==> config.mk <==
export PLATFORM = asap7
export DESIGN_NAME = mem_stage_ctrl_flat
export DESIGN_NICKNAME = d
export VERILOG_FILES = /design/src/rtl/mips_pkg.sv /design/src/rtl/mem_stage_ctrl_if.sv /design/src/rtl/mem_stage_ctrl_wb_reg.sv /design/src/rtl/mem_stage_ctrl.sv /design/src/flat_wrapper.sv
export SDC_FILE = /design/constraint.sdc
export NUM_CORES = 1
export LEC_CHECK = 0
export BUFFER_PORTS_ARGS = -buffer_cell BUFx2_ASAP7_75t_R
export CAP_MARGIN = 5
export CORE_AREA = 2 2 15.1 15.3
export CORNER = TC
export CTS_CLUSTER_DIAMETER = 10
export DETAILED_ROUTE_END_ITERATION = 6
export DIE_AREA = 0 0 17.1 17.3
export GPL_ROUTABILITY_DRIVEN = 0
export PLACE_DENSITY = 0.82
export SLEW_MARGIN = 20
export SYNTH_ARGS = -nofsm -noshare
export SYNTH_HDL_FRONTEND = slang
export SYNTH_HIERARCHICAL = 1
export SYNTH_MINIMUM_KEEP_SIZE = 0
export SYNTH_SLANG_ARGS = --single-unit
==> constraint.sdc <==
# times in ps, capacitances in fF
create_clock -name clk -period 238 [get_ports clk]
set_input_delay 23.8 -clock clk [delete_from_list [all_inputs] [get_ports clk]]
set_output_delay 23.8 -clock clk [all_outputs]
set_load 1 [all_outputs]
==> src/rtl/mips_pkg.sv <==
// Shared MEM-stage types: FSM state encoding, datapath widths and the
// MEM/WB payload record.
package mips_pkg;

   localparam int unsigned WORD_W    = 32;
   localparam int unsigned REG_IDX_W = 5;

   typedef enum logic [1:0] {
      ST_IDLE   = 2'd0,
      ST_ACCESS = 2'd1,
      ST_DONE   = 2'd2
   } mem_state_e;

   typedef struct packed {
      logic                 reg_write;
      logic                 mem_to_reg;
      logic [WORD_W-1:0]    alu_out;
      logic [WORD_W-1:0]    rd_data;
      logic [REG_IDX_W-1:0] wn;
   } mem_wb_t;

   // Word accesses must be 4-byte aligned.
   function automatic logic is_misaligned(input logic [WORD_W-1:0] addr);
      return addr[1:0] != 2'b00;
   endfunction

endpackage

==> src/rtl/mem_stage_ctrl_if.sv <==
// Data-memory request/acknowledge bus between the MEM stage and memory.
interface mem_stage_ctrl_if;
   import mips_pkg::*;

   logic              dmem_req;
   logic              dmem_we;
   logic [WORD_W-1:0] dmem_addr;
   logic [WORD_W-1:0] dmem_wdata;
   logic [WORD_W-1:0] dmem_rdata;
   logic              dmem_ack;

   modport master (
      output dmem_req, dmem_we, dmem_addr, dmem_wdata,
      input  dmem_rdata, dmem_ack
   );

   modport slave (
      input  dmem_req, dmem_we, dmem_addr, dmem_wdata,
      output dmem_rdata, dmem_ack
   );

endinterface

==> src/rtl/mem_stage_ctrl_wb_reg.sv <==
// MEM/WB pipeline register: captures the payload when load is high,
// otherwise inserts an all-zero bubble.
module mem_wb_reg
   import mips_pkg::*;
(
   input  logic    clk,
   input  logic    reset,
   input  logic    load,
   input  mem_wb_t payload_i,
   output mem_wb_t payload_o
);

   mem_wb_t payload_d;
   mem_wb_t payload_q;

   // Select captured payload or bubble.
   always_comb begin
      payload_d = '0;
      if (load) begin
         payload_d = payload_i;
      end
   end

   // Payload register with synchronous reset.
   always_ff @(posedge clk) begin
      if (reset) begin
         payload_q <= '0;
      end else begin
         payload_q <= payload_d;
      end
   end

   assign payload_o = payload_q;

endmodule

==> src/rtl/mem_stage_ctrl.sv <==
// MEM stage: data-memory access FSM, pipeline stall, branch/jump redirect
// and the MEM/WB payload register.
module mem_stage_ctrl
   import mips_pkg::*;
#(
   parameter int unsigned MAX_WAIT = 16,
   parameter int unsigned CNT_W    = 5
) (
   input  logic                 clk,
   input  logic                 reset,
   input  logic                 BranchMEM,
   input  logic                 MemReadMEM,
   input  logic                 MemWriteMEM,
   input  logic                 RegWriteMEM,
   input  logic                 MemtoRegMEM,
   input  logic                 JumpMEM,
   input  logic                 ZeroMEM,
   input  logic [WORD_W-1:0]    b_tgtMEM,
   input  logic [WORD_W-1:0]    jump_addrMEM,
   input  logic [WORD_W-1:0]    alu_outMEM,
   input  logic [WORD_W-1:0]    rfile_rd2MEM,
   input  logic [REG_IDX_W-1:0] rfile_wnMEM,
   mem_stage_ctrl_if.master     dmem,
   output logic                 en_pipe,
   output logic                 PCSrc,
   output logic [WORD_W-1:0]    pc_tgt,
   output logic                 flush,
   output logic                 RegWriteWB,
   output logic                 MemtoRegWB,
   output logic [WORD_W-1:0]    alu_outWB,
   output logic [WORD_W-1:0]    rd_dataWB,
   output logic [REG_IDX_W-1:0] rfile_wnWB,
   output logic                 mem_err
);

   mem_state_e        state_d,   state_q;
   logic [CNT_W-1:0]  cnt_d,     cnt_q;
   logic [WORD_W-1:0] hold_d,    hold_q;
   logic              acc_err_d, acc_err_q;
   logic              mem_err_d, mem_err_q;

   logic    mem_op;
   logic    wb_load;
   mem_wb_t wb_in;
   mem_wb_t wb_out;

   assign mem_op = MemReadMEM | MemWriteMEM;

   // Next-state, stall and bubble decode for the access FSM.
   always_comb begin
      state_d   = state_q;
      cnt_d     = cnt_q;
      hold_d    = hold_q;
      acc_err_d = acc_err_q;
      mem_err_d = mem_err_q;
      en_pipe   = 1'b1;
      wb_load   = 1'b1;
      case (state_q)
         ST_IDLE: begin
            if (mem_op) begin
               en_pipe   = 1'b0;
               wb_load   = 1'b0;
               cnt_d     = '0;
               acc_err_d = 1'b0;
               if (is_misaligned(alu_outMEM)) begin
                  mem_err_d = 1'b1;
                  acc_err_d = 1'b1;
                  hold_d    = '0;
                  state_d   = ST_DONE;
               end else begin
                  state_d   = ST_ACCESS;
               end
            end
         end
         ST_ACCESS: begin
            en_pipe = 1'b0;
            wb_load = 1'b0;
            if (dmem.dmem_ack) begin
               hold_d  = dmem.dmem_rdata;
               state_d = ST_DONE;
            end else if (cnt_q == CNT_W'(MAX_WAIT - 1)) begin
               mem_err_d = 1'b1;
               acc_err_d = 1'b1;
               hold_d    = '0;
               state_d   = ST_DONE;
            end else begin
               cnt_d = cnt_q + CNT_W'(1);
            end
         end
         ST_DONE: begin
            cnt_d   = '0;
            state_d = ST_IDLE;
         end
         default: begin
            state_d = ST_IDLE;
         end
      endcase
   end

   // FSM state, wait counter, load-data hold and error flags.
   always_ff @(posedge clk) begin
      if (reset) begin
         state_q   <= ST_IDLE;
         cnt_q     <= '0;
         hold_q    <= '0;
         acc_err_q <= 1'b0;
         mem_err_q <= 1'b0;
      end else begin
         state_q   <= state_d;
         cnt_q     <= cnt_d;
         hold_q    <= hold_d;
         acc_err_q <= acc_err_d;
         mem_err_q <= mem_err_d;
      end
   end

   // A failed access retires without writing the register file.
   always_comb begin
      wb_in            = '0;
      wb_in.reg_write  = RegWriteMEM & ~((state_q == ST_DONE) & acc_err_q);
      wb_in.mem_to_reg = MemtoRegMEM;
      wb_in.alu_out    = alu_outMEM;
      wb_in.rd_data    = hold_q;
      wb_in.wn         = rfile_wnMEM;
   end

   mem_wb_reg u_mem_wb_reg (
      .clk       (clk),
      .reset     (reset),
      .load      (wb_load),
      .payload_i (wb_in),
      .payload_o (wb_out)
   );

   assign RegWriteWB = wb_out.reg_write;
   assign MemtoRegWB = wb_out.mem_to_reg;
   assign alu_outWB  = wb_out.alu_out;
   assign rd_dataWB  = wb_out.rd_data;
   assign rfile_wnWB = wb_out.wn;
   assign mem_err    = mem_err_q;

   assign dmem.dmem_req   = (state_q == ST_ACCESS);
   assign dmem.dmem_we    = (state_q == ST_ACCESS) & MemWriteMEM;
   assign dmem.dmem_addr  = alu_outMEM;
   assign dmem.dmem_wdata = rfile_rd2MEM;

   assign PCSrc  = en_pipe & (JumpMEM | (BranchMEM & ZeroMEM));
   assign flush  = PCSrc;
   assign pc_tgt = JumpMEM ? jump_addrMEM : b_tgtMEM;

endmodule
==> src/flat_wrapper.sv <==
// flat-port wrapper written by rule: the top's interface ports become plain ports
module mem_stage_ctrl_flat import mips_pkg::*;
#(
   parameter int unsigned MAX_WAIT = 16,
   parameter int unsigned CNT_W    = 5
)
  (clk, reset, BranchMEM, MemReadMEM, MemWriteMEM, RegWriteMEM, MemtoRegMEM, JumpMEM, ZeroMEM, b_tgtMEM, jump_addrMEM, alu_outMEM, rfile_rd2MEM, rfile_wnMEM, en_pipe, PCSrc, pc_tgt, flush, RegWriteWB, MemtoRegWB, alu_outWB, rd_dataWB, rfile_wnWB, mem_err, dmem_dmem_req, dmem_dmem_we, dmem_dmem_addr, dmem_dmem_wdata, dmem_dmem_rdata, dmem_dmem_ack);
  mem_stage_ctrl_if dmem_i ();
  input  logic clk;
  input  logic reset;
  input  logic BranchMEM;
  input  logic MemReadMEM;
  input  logic MemWriteMEM;
  input  logic RegWriteMEM;
  input  logic MemtoRegMEM;
  input  logic JumpMEM;
  input  logic ZeroMEM;
  input  logic [WORD_W-1:0] b_tgtMEM;
  input  logic [WORD_W-1:0] jump_addrMEM;
  input  logic [WORD_W-1:0] alu_outMEM;
  input  logic [WORD_W-1:0] rfile_rd2MEM;
  input  logic [REG_IDX_W-1:0] rfile_wnMEM;
  output logic en_pipe;
  output logic PCSrc;
  output logic [WORD_W-1:0] pc_tgt;
  output logic flush;
  output logic RegWriteWB;
  output logic MemtoRegWB;
  output logic [WORD_W-1:0] alu_outWB;
  output logic [WORD_W-1:0] rd_dataWB;
  output logic [REG_IDX_W-1:0] rfile_wnWB;
  output logic mem_err;
  output wire logic [$bits(dmem_i.dmem_req)-1:0] dmem_dmem_req;
  output wire logic [$bits(dmem_i.dmem_we)-1:0] dmem_dmem_we;
  output wire logic [$bits(dmem_i.dmem_addr)-1:0] dmem_dmem_addr;
  output wire logic [$bits(dmem_i.dmem_wdata)-1:0] dmem_dmem_wdata;
  input wire logic [$bits(dmem_i.dmem_rdata)-1:0] dmem_dmem_rdata;
  input wire logic [$bits(dmem_i.dmem_ack)-1:0] dmem_dmem_ack;
  assign dmem_dmem_req = dmem_i.dmem_req;
  assign dmem_dmem_we = dmem_i.dmem_we;
  assign dmem_dmem_addr = dmem_i.dmem_addr;
  assign dmem_dmem_wdata = dmem_i.dmem_wdata;
  assign dmem_i.dmem_rdata = dmem_dmem_rdata;
  assign dmem_i.dmem_ack = dmem_dmem_ack;
  mem_stage_ctrl #(.MAX_WAIT(MAX_WAIT), .CNT_W(CNT_W)) u_core (.clk(clk), .reset(reset), .BranchMEM(BranchMEM), .MemReadMEM(MemReadMEM), .MemWriteMEM(MemWriteMEM), .RegWriteMEM(RegWriteMEM), .MemtoRegMEM(MemtoRegMEM), .JumpMEM(JumpMEM), .ZeroMEM(ZeroMEM), .b_tgtMEM(b_tgtMEM), .jump_addrMEM(jump_addrMEM), .alu_outMEM(alu_outMEM), .rfile_rd2MEM(rfile_rd2MEM), .rfile_wnMEM(rfile_wnMEM), .dmem(dmem_i), .en_pipe(en_pipe), .PCSrc(PCSrc), .pc_tgt(pc_tgt), .flush(flush), .RegWriteWB(RegWriteWB), .MemtoRegWB(MemtoRegWB), .alu_outWB(alu_outWB), .rd_dataWB(rd_dataWB), .rfile_wnWB(rfile_wnWB), .mem_err(mem_err));
endmodule
Yosys cells after proc, flatten, opt, wreduce, memory -nomap -nowiden
Cells that the tools add are included.
{"block": "word_totals", "regBits": 112, "latchBits": 0, "ram_bits": 0, "romBits": 0, "input_bits": 175, "out_inout_bits": 173, "word_cells": 64, "memories": 0}
{"block": "classes", "n_addsub": 1, "mul": 0, "div": 0, "n_lt_le_gt_ge": 0, "n_eq_ne": 9, "shifts": 0, "mux": 25, "bitwise_logic": 9, "n_reduce_logical": 10}
{"cell": "$mux W32", "n": 5}
{"cell": "$pmux W32 S2", "n": 1}
{"cell": "$mux W5", "n": 3}
{"cell": "$pmux W5 S3", "n": 1}
{"cell": "$reduce_and A4 Y1", "n": 3}
{"cell": "$mux W2", "n": 4}
{"cell": "$mux W1", "n": 7}
{"cell": "$ne A2 B1 Y1 const B", "n": 3}
{"cell": "$pmux W1 S2", "n": 3}
{"cell": "$add A5 B1 Y5 const B", "n": 1}
{"cell": "$and A1 B1 Y1", "n": 5}
{"cell": "$eq A5 B4 Y1 const B", "n": 1}
{"cell": "$reduce_and A5 Y1", "n": 1}
{"cell": "$ne A2 B2 Y1 const B", "n": 2}
{"cell": "$pmux W2 S2", "n": 1}
{"cell": "$reduce_bool A2 Y1", "n": 2}
{"cell": "$ne A3 B1 Y1 const B", "n": 1}
{"cell": "$reduce_bool A3 Y1", "n": 1}
{"cell": "$eq A2 B1 Y1 const B", "n": 1}
{"cell": "$eq A2 B2 Y1 const B", "n": 1}
{"cell": "$logic_not A2 Y1", "n": 1}
{"cell": "$not A1 Y1", "n": 2}
{"cell": "$or A1 B1 Y1", "n": 2}
{"cell": "$reduce_and A2 Y1", "n": 1}
{"cell": "$reduce_or A2 Y1", "n": 1}

Depth between registers and ports, before layout
Gate-level depths: netlist of run 1.
{"block": "depth", "ltp_word": 5, "mapped_depth": 6, "ltp_nobuf": 4}

By module
The synthesis of run 1 kept the hierarchy.
{"mod": "mem_stage_ctrl", "n_inst": 1, "cells_per_inst": 314, "area_per_inst_um2": 35.036, "seq_area_each_um2": 11.956}
{"mod": "mem_wb_reg", "n_inst": 1, "cells_per_inst": 229, "area_per_inst_um2": 32.440, "seq_area_each_um2": 20.704}

Least setup slack after synthesis of run 1
Ideal clock, no wire load.
{"block": "synth_timing", "path_kind": "register to register", "start": "register u_core.cnt_q[1]", "end": "register u_core.hold_q[14]", "setup_time_ps": 6.5, "arrival_time_ps": 240.4, "required_ps": 231.5, "setup_slack_ps": -8.9, "stages_incl_launch_ff": 6, "path_buffers": 1, "period_less_slack_ps": 246.9, "cell_sequence": "DFFHQNx1 > OR4x1 > OA21x2 > AO211x2 > BUFx6f > AO32x2"}
{"block": "synth_via", "elab_chain_len": 3}
{"element": "start, declared", "line": "mem_stage_ctrl.sv:37", "source": "logic [CNT_W-1:0] cnt_d, cnt_q;"}
{"element": "start signal, assigned", "line": "mem_stage_ctrl.sv:110", "source": "cnt_q <= cnt_d;"}
{"element": "$eq A5 B4 Y1", "line": "mem_stage_ctrl.sv:81", "source": "end else if (cnt_q == CNT_W'(MAX_WAIT - 1)) begin"}
{"element": "$ne A3 B1 Y1 (no line)"}
{"element": "$reduce_and A4 Y1 (no line)"}
{"element": "end signal, assigned", "line": "mem_stage_ctrl.sv:111", "source": "hold_q <= hold_d;"}
{"element": "end, declared", "line": "mem_stage_ctrl.sv:38", "source": "logic [WORD_W-1:0] hold_d, hold_q;"}
No other way between the ends.
A chain may end at the register's enable or synchronous reset.

Worst setup path after layout of run 1
{"block": "layout_timing", "start": "register u_core.state_q[0]", "end": "output port dmem_dmem_we"}
{"block": "layout_via", "elab_chain_len": 2}
{"element": "start, declared", "line": "mem_stage_ctrl.sv:36", "source": "mem_state_e state_d, state_q;"}
{"element": "start signal, assigned", "line": "mem_stage_ctrl.sv:109", "source": "state_q <= state_d;"}
{"element": "$eq A2 B1 Y1", "line": "mem_stage_ctrl.sv:143", "source": "assign dmem.dmem_we = (state_q == ST_ACCESS) & MemWriteMEM;"}
{"element": "$and A1 B1 Y1", "line": "mem_stage_ctrl.sv:143"}
{"element": "end, declared", "line": "flat_wrapper.sv:34", "source": "output wire logic [$bits(dmem_i.dmem_we)-1:0] dmem_dmem_we;"}
No other way between the ends.

==> flow_summary.json, run 1 <==
{
  "switching_share": 0.280,
  "power.switching_uw": 318,
  "portBuffers": 283,
  "fin_ws_ps": -17.6,
  "multiInputGateArea_sq_um": 22.0,
  "die_h_um": 17.3,
  "crit_path_start_kind": "flip-flop",
  "rsz0062_at_grt": "yes",
  "ir_drop_v": 0.00457,
  "fp-row-count": 48,
  "drive_gt1_frac": 0.660,
  "start_util": 0.400,
  "drt_iter0_drc": 190,
  "cts-root-buf": "BUFx4",
  "use_m2": 0.158,
  "clock-skew-final_ps": 5.39,
  "cts_buffers": 9,
  "post_drt_via_cell_ratio": 5.91,
  "grt_busiest_layer": "M2",
  "dr.pass1.iters": 4,
  "relSlewSlack": 0.748,
  "final_nets": 1105,
  "ys_seq_area_frac": 0.484,
  "r2r_start": "u_core/cnt_q[1]",
  "insertion_delay_ps": 69,
  "n_fill_cell": 742,
  "seqPwrFrac": 0.508,
  "track_usage": 0.0831,
  "yosysWarningCount": 34,
  "grt_pass1_wl_um": 3150,
  "ant_nets": 0,
  "synth_cell_types": 28,
  "setup_violations": 23,
  "wl_m2_um": 753,
  "diodes": 0,
  "hold_end": "u_core/u_mem_wb_reg/payload_o[69]",
  "clk_pin_slew_ps": 34,
  "hold_class": "in2reg",
  "ys_seq_elements": 112,
  "pwr-share-clk": 0.264,
  "dr_wl_m3_um": 915,
  "powerDensity_nw_per_um2": 11300,
  "crit_required_ps": 214,
  "overflow": 0,
  "dieArea_sq_um": 296,
  "min_period_over_period": 1.07,
  "drcViolationCount": 0,
  "worst-setup-path-type": "reg2out",
  "p_leak_nw": 95.2,
  "clock-sinks": 112,
  "status": "complete, but fails checks",
  "grtUsagem4": 0.0714,
  "area_growth_pct": 49.6,
  "hold_violations": 0,
  "ff_latch_area_sq_um": 32.7,
  "pwr-share-comb": 0.228,
  "grt_pass1_vias": 5737,
  "r2r_cells": 6,
  "tritoncts": "done",
  "coreArea_sq_um": 169,
  "internal_power_uw": 819,
  "htree_levels": 3,
  "drt_wl_total_um": 2170,
  "synth.largest_area_cell": "DFFHQNx1",
  "min_from": "MemtoRegMEM",
  "crit_arrival_ps": 232,
  "syn_nets": 718,
  "synth.area.top_cells": "DFFHQNx1 (48%), AND3x2 (11%), BUFx2 (8.6%)",
  "wl_m4_um": 386,
  "grt_max_degree": 43,
  "gr-usage-m3": 0.152,
  "syn_area_sq_um": 67.5,
  "report.final.slew_viol_count": 0,
  "syn_avg_cell_area_sq_um": 0.124,
  "fin_util": 0.599,
  "wl_per_cell_um": 2.10,
  "final_common_cell": "BUFx2",
  "crit_path_end_kind": "output pin",
  "die_w_um": 17.1,
  "maxCapViolCount": 0,
  "reg2reg_slack_ps": -17,
  "hold_depth": 4,
  "tightest_slew_ps": 80.7,
  "reg2reg_to": "u_core/hold_q[9]",
  "pin_count": 348,
  "violations": "negative setup slack",
  "cp_max_fo": 4,
  "dp_hpwl_um": 1530,
  "synth_top_area_share": 0.484,
  "timing.fmax_ghz": 3.91,
  "clockBufferDepth": 2,
  "vias": 6098,
  "power_mw": 1.14,
  "finalCriticalPeriod_ps": 256,
  "final_cell_mix": "BUFx2 (436), INVx1 (114), DFFHQNx1 (111)",
  "syn_inst": 543
}
flip-flops by register name, summed over array words and instances, names as in the netlist:
register and flops:
u_core/acc_err_q 1, u_core/u_mem_wb_reg/payload_o 71, u_core/hold_q 32, u_core/cnt_q 5, u_core/mem_err 1, u_core/state_q 2
power groups by stage:
stage	registers [mW]	logic, mW	clock network, mW
final	0.577	0.259	0.301
after global routing	0.578	0.271	0.316
after global placement	0.602	0.190	0
after detailed placement	0.603	0.191	0
after floorplan	0.601	0.124	0
after CTS	0.577	0.242	0.302
timing repair:
item	CTS	global route
cloned	1	5
hold buffers	145	12
hold endpoints to repair	78	12
setup buffers	5	6
resized for setup	15	17
pin swaps	1	13
endpoints found under the setup margin	5	28
final cells by class:
type | count | area share
clock buffers | 10 | 0.00982
clock inverters | 6 | 0.00910
inverters | 116 | 0.0505
multi-input cells | 216 | 0.218
flip-flops and latches | 112 | 0.324
well taps | 96 | 0.0277
repair buffers | 475 | 0.361
critical path, cell delays in order (launching register included):
cell,delay [ps]
DFFHQNx1,66
INVx2,16
BUFx3,22
BUFx6f,17
AND3x1,24
BUFx3,19
worst max-delay path by stage:
stage | from | to | depth (start not counted)
floorplan | u_core/cnt_q[0] | u_core/hold_q[14] | 6
global placement | u_core/cnt_q[2] | u_core/hold_q[14] | 5
detailed placement | u_core/cnt_q[3] | u_core/hold_q[15] | 5
CTS | u_core/state_q[0] | dmem_dmem_we | 5
global route | u_core/state_q[0] | PCSrc | 5
finish | u_core/state_q[0] | dmem_dmem_we | 5
cell usage after synthesis:
cell        n
AND2x4      1
AOI21x1     2
OAI22x1     4
BUFx4f      1
OR4x1       3
BUFx3      14
OA211x2     5
AND3x1      5
AO21x1     34
BUFx2      80
OR2x2       5
AO211x2     2
NAND3x1     1
OA21x2      2
INVx1     115
NOR3x1      1
AND5x1      1
OAI21x1     2
AO32x2      2
AND2x2     35
DFFHQNx1  112
OR3x1       8
AO32x1     30
NOR2x1      2
INVx2       1
NAND2x1     1
BUFx6f      4
AND3x2     70
cells by family (layout without fill, tap and decap cells):
logic type,after synthesis,after routing,synth area share
AOI/OAI and AO/OA,83,83,0.134
buffers and inverters,215,607,0.190
DFF,112,112,0.484
and+or+nand+nor,133,133,0.192
layer usage:
| metal | share of wire | vias up |
|---|---|---|
| M1 | - | 2443 |
| M2 | 0.35 | 2970 |
| M3 | 0.42 | 509 |
| M4 | 0.18 | 152 |
| M5 | 0.050 | 20 |
| M6 | 0.0018 | 4 |
| M7 | 0 | - |
stage by stage:
step | worst slack [ps] | std cells | area, sq um | hold WS (ps) | setup TNS (ps)
after floorplan | -4.58 | 543 | 67.5 | 27.1 | -25.5
after global routing | -26.5 | 1031 | 101 | 0.110 | -502
after detailed placement | 10.0 | 842 | 85.3 | 45.8 | 0
final | -17.6 | 1031 | 101 | 2.60 | -287
after global placement | 11.7 | 842 | 85.3 | 45.7 | 0
after CTS | -16.6 | 1009 | 98.8 | 0.0317 | -57.9
(Power assumes the default switching activity.)
==> inputs of run 2 (changes only) <==
--- a/config.mk
+++ b/config.mk
@@ -21,2 +21,3 @@
 export SYNTH_MINIMUM_KEEP_SIZE = 0
 export SYNTH_SLANG_ARGS = --single-unit
+export TNS_END_PERCENT = 10
==> constraint.sdc (replaced) <==
# times in ps, capacitances in fF
create_clock -name clk -period 238 [get_ports clk]
set_input_delay 23.8 -clock clk [delete_from_list [all_inputs] [get_ports clk]]
set_output_delay 23.8 -clock clk [all_outputs]
set_load 0.5 [all_outputs]
==> run 2 against run 1 <==
The flow still finishes with violations (negative setup slack). Core utilization increased by 2.3 points. Register-to-register slack gained 8 ps. First-iteration DRC count fell by 46%. Setup slack worse by 10 ps. Sequential power about the same. Clock skew increased by 0.14 ps. Clock power grew 15%. Hold slack gained 2.1 ps. Flip-flop and latch count unchanged. Critical path type unchanged. Critical endpoint is now flush.
==> flow_summary.json, run 2 (synthesis results as in run 1) <==
{
  "wl_per_cell_um": 2.20,
  "ir_drop_v": 0.00400,
  "final_common_cell": "BUFx2",
  "gr-usage-m3": 0.162,
  "dr.pass1.iters": 4,
  "diodes": 0,
  "tns_ps": -280,
  "insertion_delay_ps": 69,
  "status": "complete, but fails checks",
  "fin_util": 0.622,
  "dp.cells": 842,
  "drive_gt1_frac": 0.672,
  "clock-skew-final_ps": 5.53,
  "use_m2": 0.159,
  "final_nets": 1144,
  "fp-row-count": 48,
  "min_period_over_period": 1.12,
  "power_mw": 1.19,
  "coreArea_sq_um": 169,
  "hold_class": "in2reg",
  "wl_m2_um": 741,
  "clockBufferDepth": 2,
  "post-route-cell-area_sq_um": 105,
  "ant_nets": 0,
  "cp_max_fo": 3,
  "fin_ws_ps": -27.7,
  "clk_pin_slew_ps": 35,
  "finalCriticalPeriod_ps": 266,
  "crit_required_ps": 214,
  "report.final.slew_viol_count": 0,
  "violations": "negative setup slack",
  "grtUsagem4": 0.0721,
  "grt_pass1_vias": 5958,
  "worst-setup-path-type": "reg2out",
  "crit_arrival_ps": 242,
  "dr_wl_m3_um": 1060,
  "portBuffers": 283,
  "grt_pass1_wl_um": 3290,
  "crit_path_end_kind": "output pin",
  "powerDensity_nw_per_um2": 11400,
  "placed_area_sq_um": 85.4,
  "tightest_slew_ps": 91.4,
  "wl_m4_um": 394,
  "fin_cells": 1070,
  "overflow": 0,
  "die_h_um": 17.3,
  "maxCapViolCount": 0,
  "p_leak_nw": 99.5,
  "htree_levels": 3,
  "rsz0062_at_grt": "yes",
  "area_growth_pct": 55.5,
  "track_usage": 0.0877,
  "dieArea_sq_um": 296,
  "largest_reg_flops": 71,
  "cts-root-buf": "BUFx4",
  "relSlewSlack": 0.714,
  "clock-sinks": 112,
  "grt_max_degree": 51,
  "die_w_um": 17.1,
  "cts_buffers": 9,
  "grt_busiest_layer": "M3",
  "drt_iter0_drc": 102,
  "drt_wl_total_um": 2350,
  "hold_violations": 0,
  "post_drt_via_cell_ratio": 5.99,
  "vias": 6407,
  "dp_hpwl_um": 1540,
  "pin_count": 348,
  "start_util": 0.400,
  "setup_violations": 36,
  "crit_path_start_kind": "flip-flop",
  "tritoncts": "done",
  "final_cell_mix": "BUFx2 (475), INVx1 (113), DFFHQNx1 (112)",
  "drcViolationCount": 0,
  "timing.fmax_ghz": 3.76
}
run 2: changes by cell type in the layout (fill, tap and decap cells not counted), moves of 3 or more:
cell and delta:
AND3x2 -4, BUFx3 +6, BUFx2 +39, AND3x4 +3, BUFx6f -7
run 2: final timing paths:
| path | end | slack [ps] | cells past startpoint | start |
|---|---|---|---|---|
| min | u_core/u_mem_wb_reg/payload_o[62] | 5 | 4 | alu_outMEM[25] |
| max reg2reg | u_core/hold_q[13] | -10 | 7 | u_core/state_q[0] |
| min reg2reg | u_core/mem_err | 53 | 1 | u_core/mem_err |
| max | flush | -28 | 5 | u_core/state_q[0] |
run 2: power breakdown:
part           internal, mW  switching (mW)  leakage (nW)
Combinational         0.164           0.104          72.0
Sequential            0.572         0.00554          24.7
Clock                 0.136           0.209          2.77
Total                 0.872           0.319          99.5
run 2: final cells by class:
class,count,area [sq um]
timing repair buffer,514,39.5
fill,696,63.8
sequential,112,32.7
clock inverter,5,1.02
inverter,116,5.12
multi-input combinational,216,22.3
clock buffer,11,1.47
tap,96,2.80
run 2: what timing repair did:
item	in CTS	in global routing
endpoints found under the hold margin	78	43
setup buffers	7	2
gates cloned	2	0
pin swaps	3	11
setup endpoints to repair	4	46
gates resized for setup	13	12
hold buffers	158	43
run 2: through the flow:
step	hold slack (ps)	worst slack [ps]
floorplan	27.1	-4.56
global route	-0.264	-36.9
finish	4.73	-27.7
global placement	45.6	4.95
CTS	0.00205	-25.7
detailed placement	45.7	3.22
run 2: critical path, cell delays in order, from the launching register on:
cell      delay (ps)
DFFHQNx1          65
INVx2             13
OAI21x1           26
BUFx24            33
AND2x4            19
BUFx3             16
run 2: layer usage:
metal | up-vias | share of wire
M1 | 2521 | -
M2 | 3135 | 0.32
M3 | 562 | 0.45
M4 | 171 | 0.17
M5 | 18 | 0.064
M6 | 0 | 0.0017
M7 | - | 0
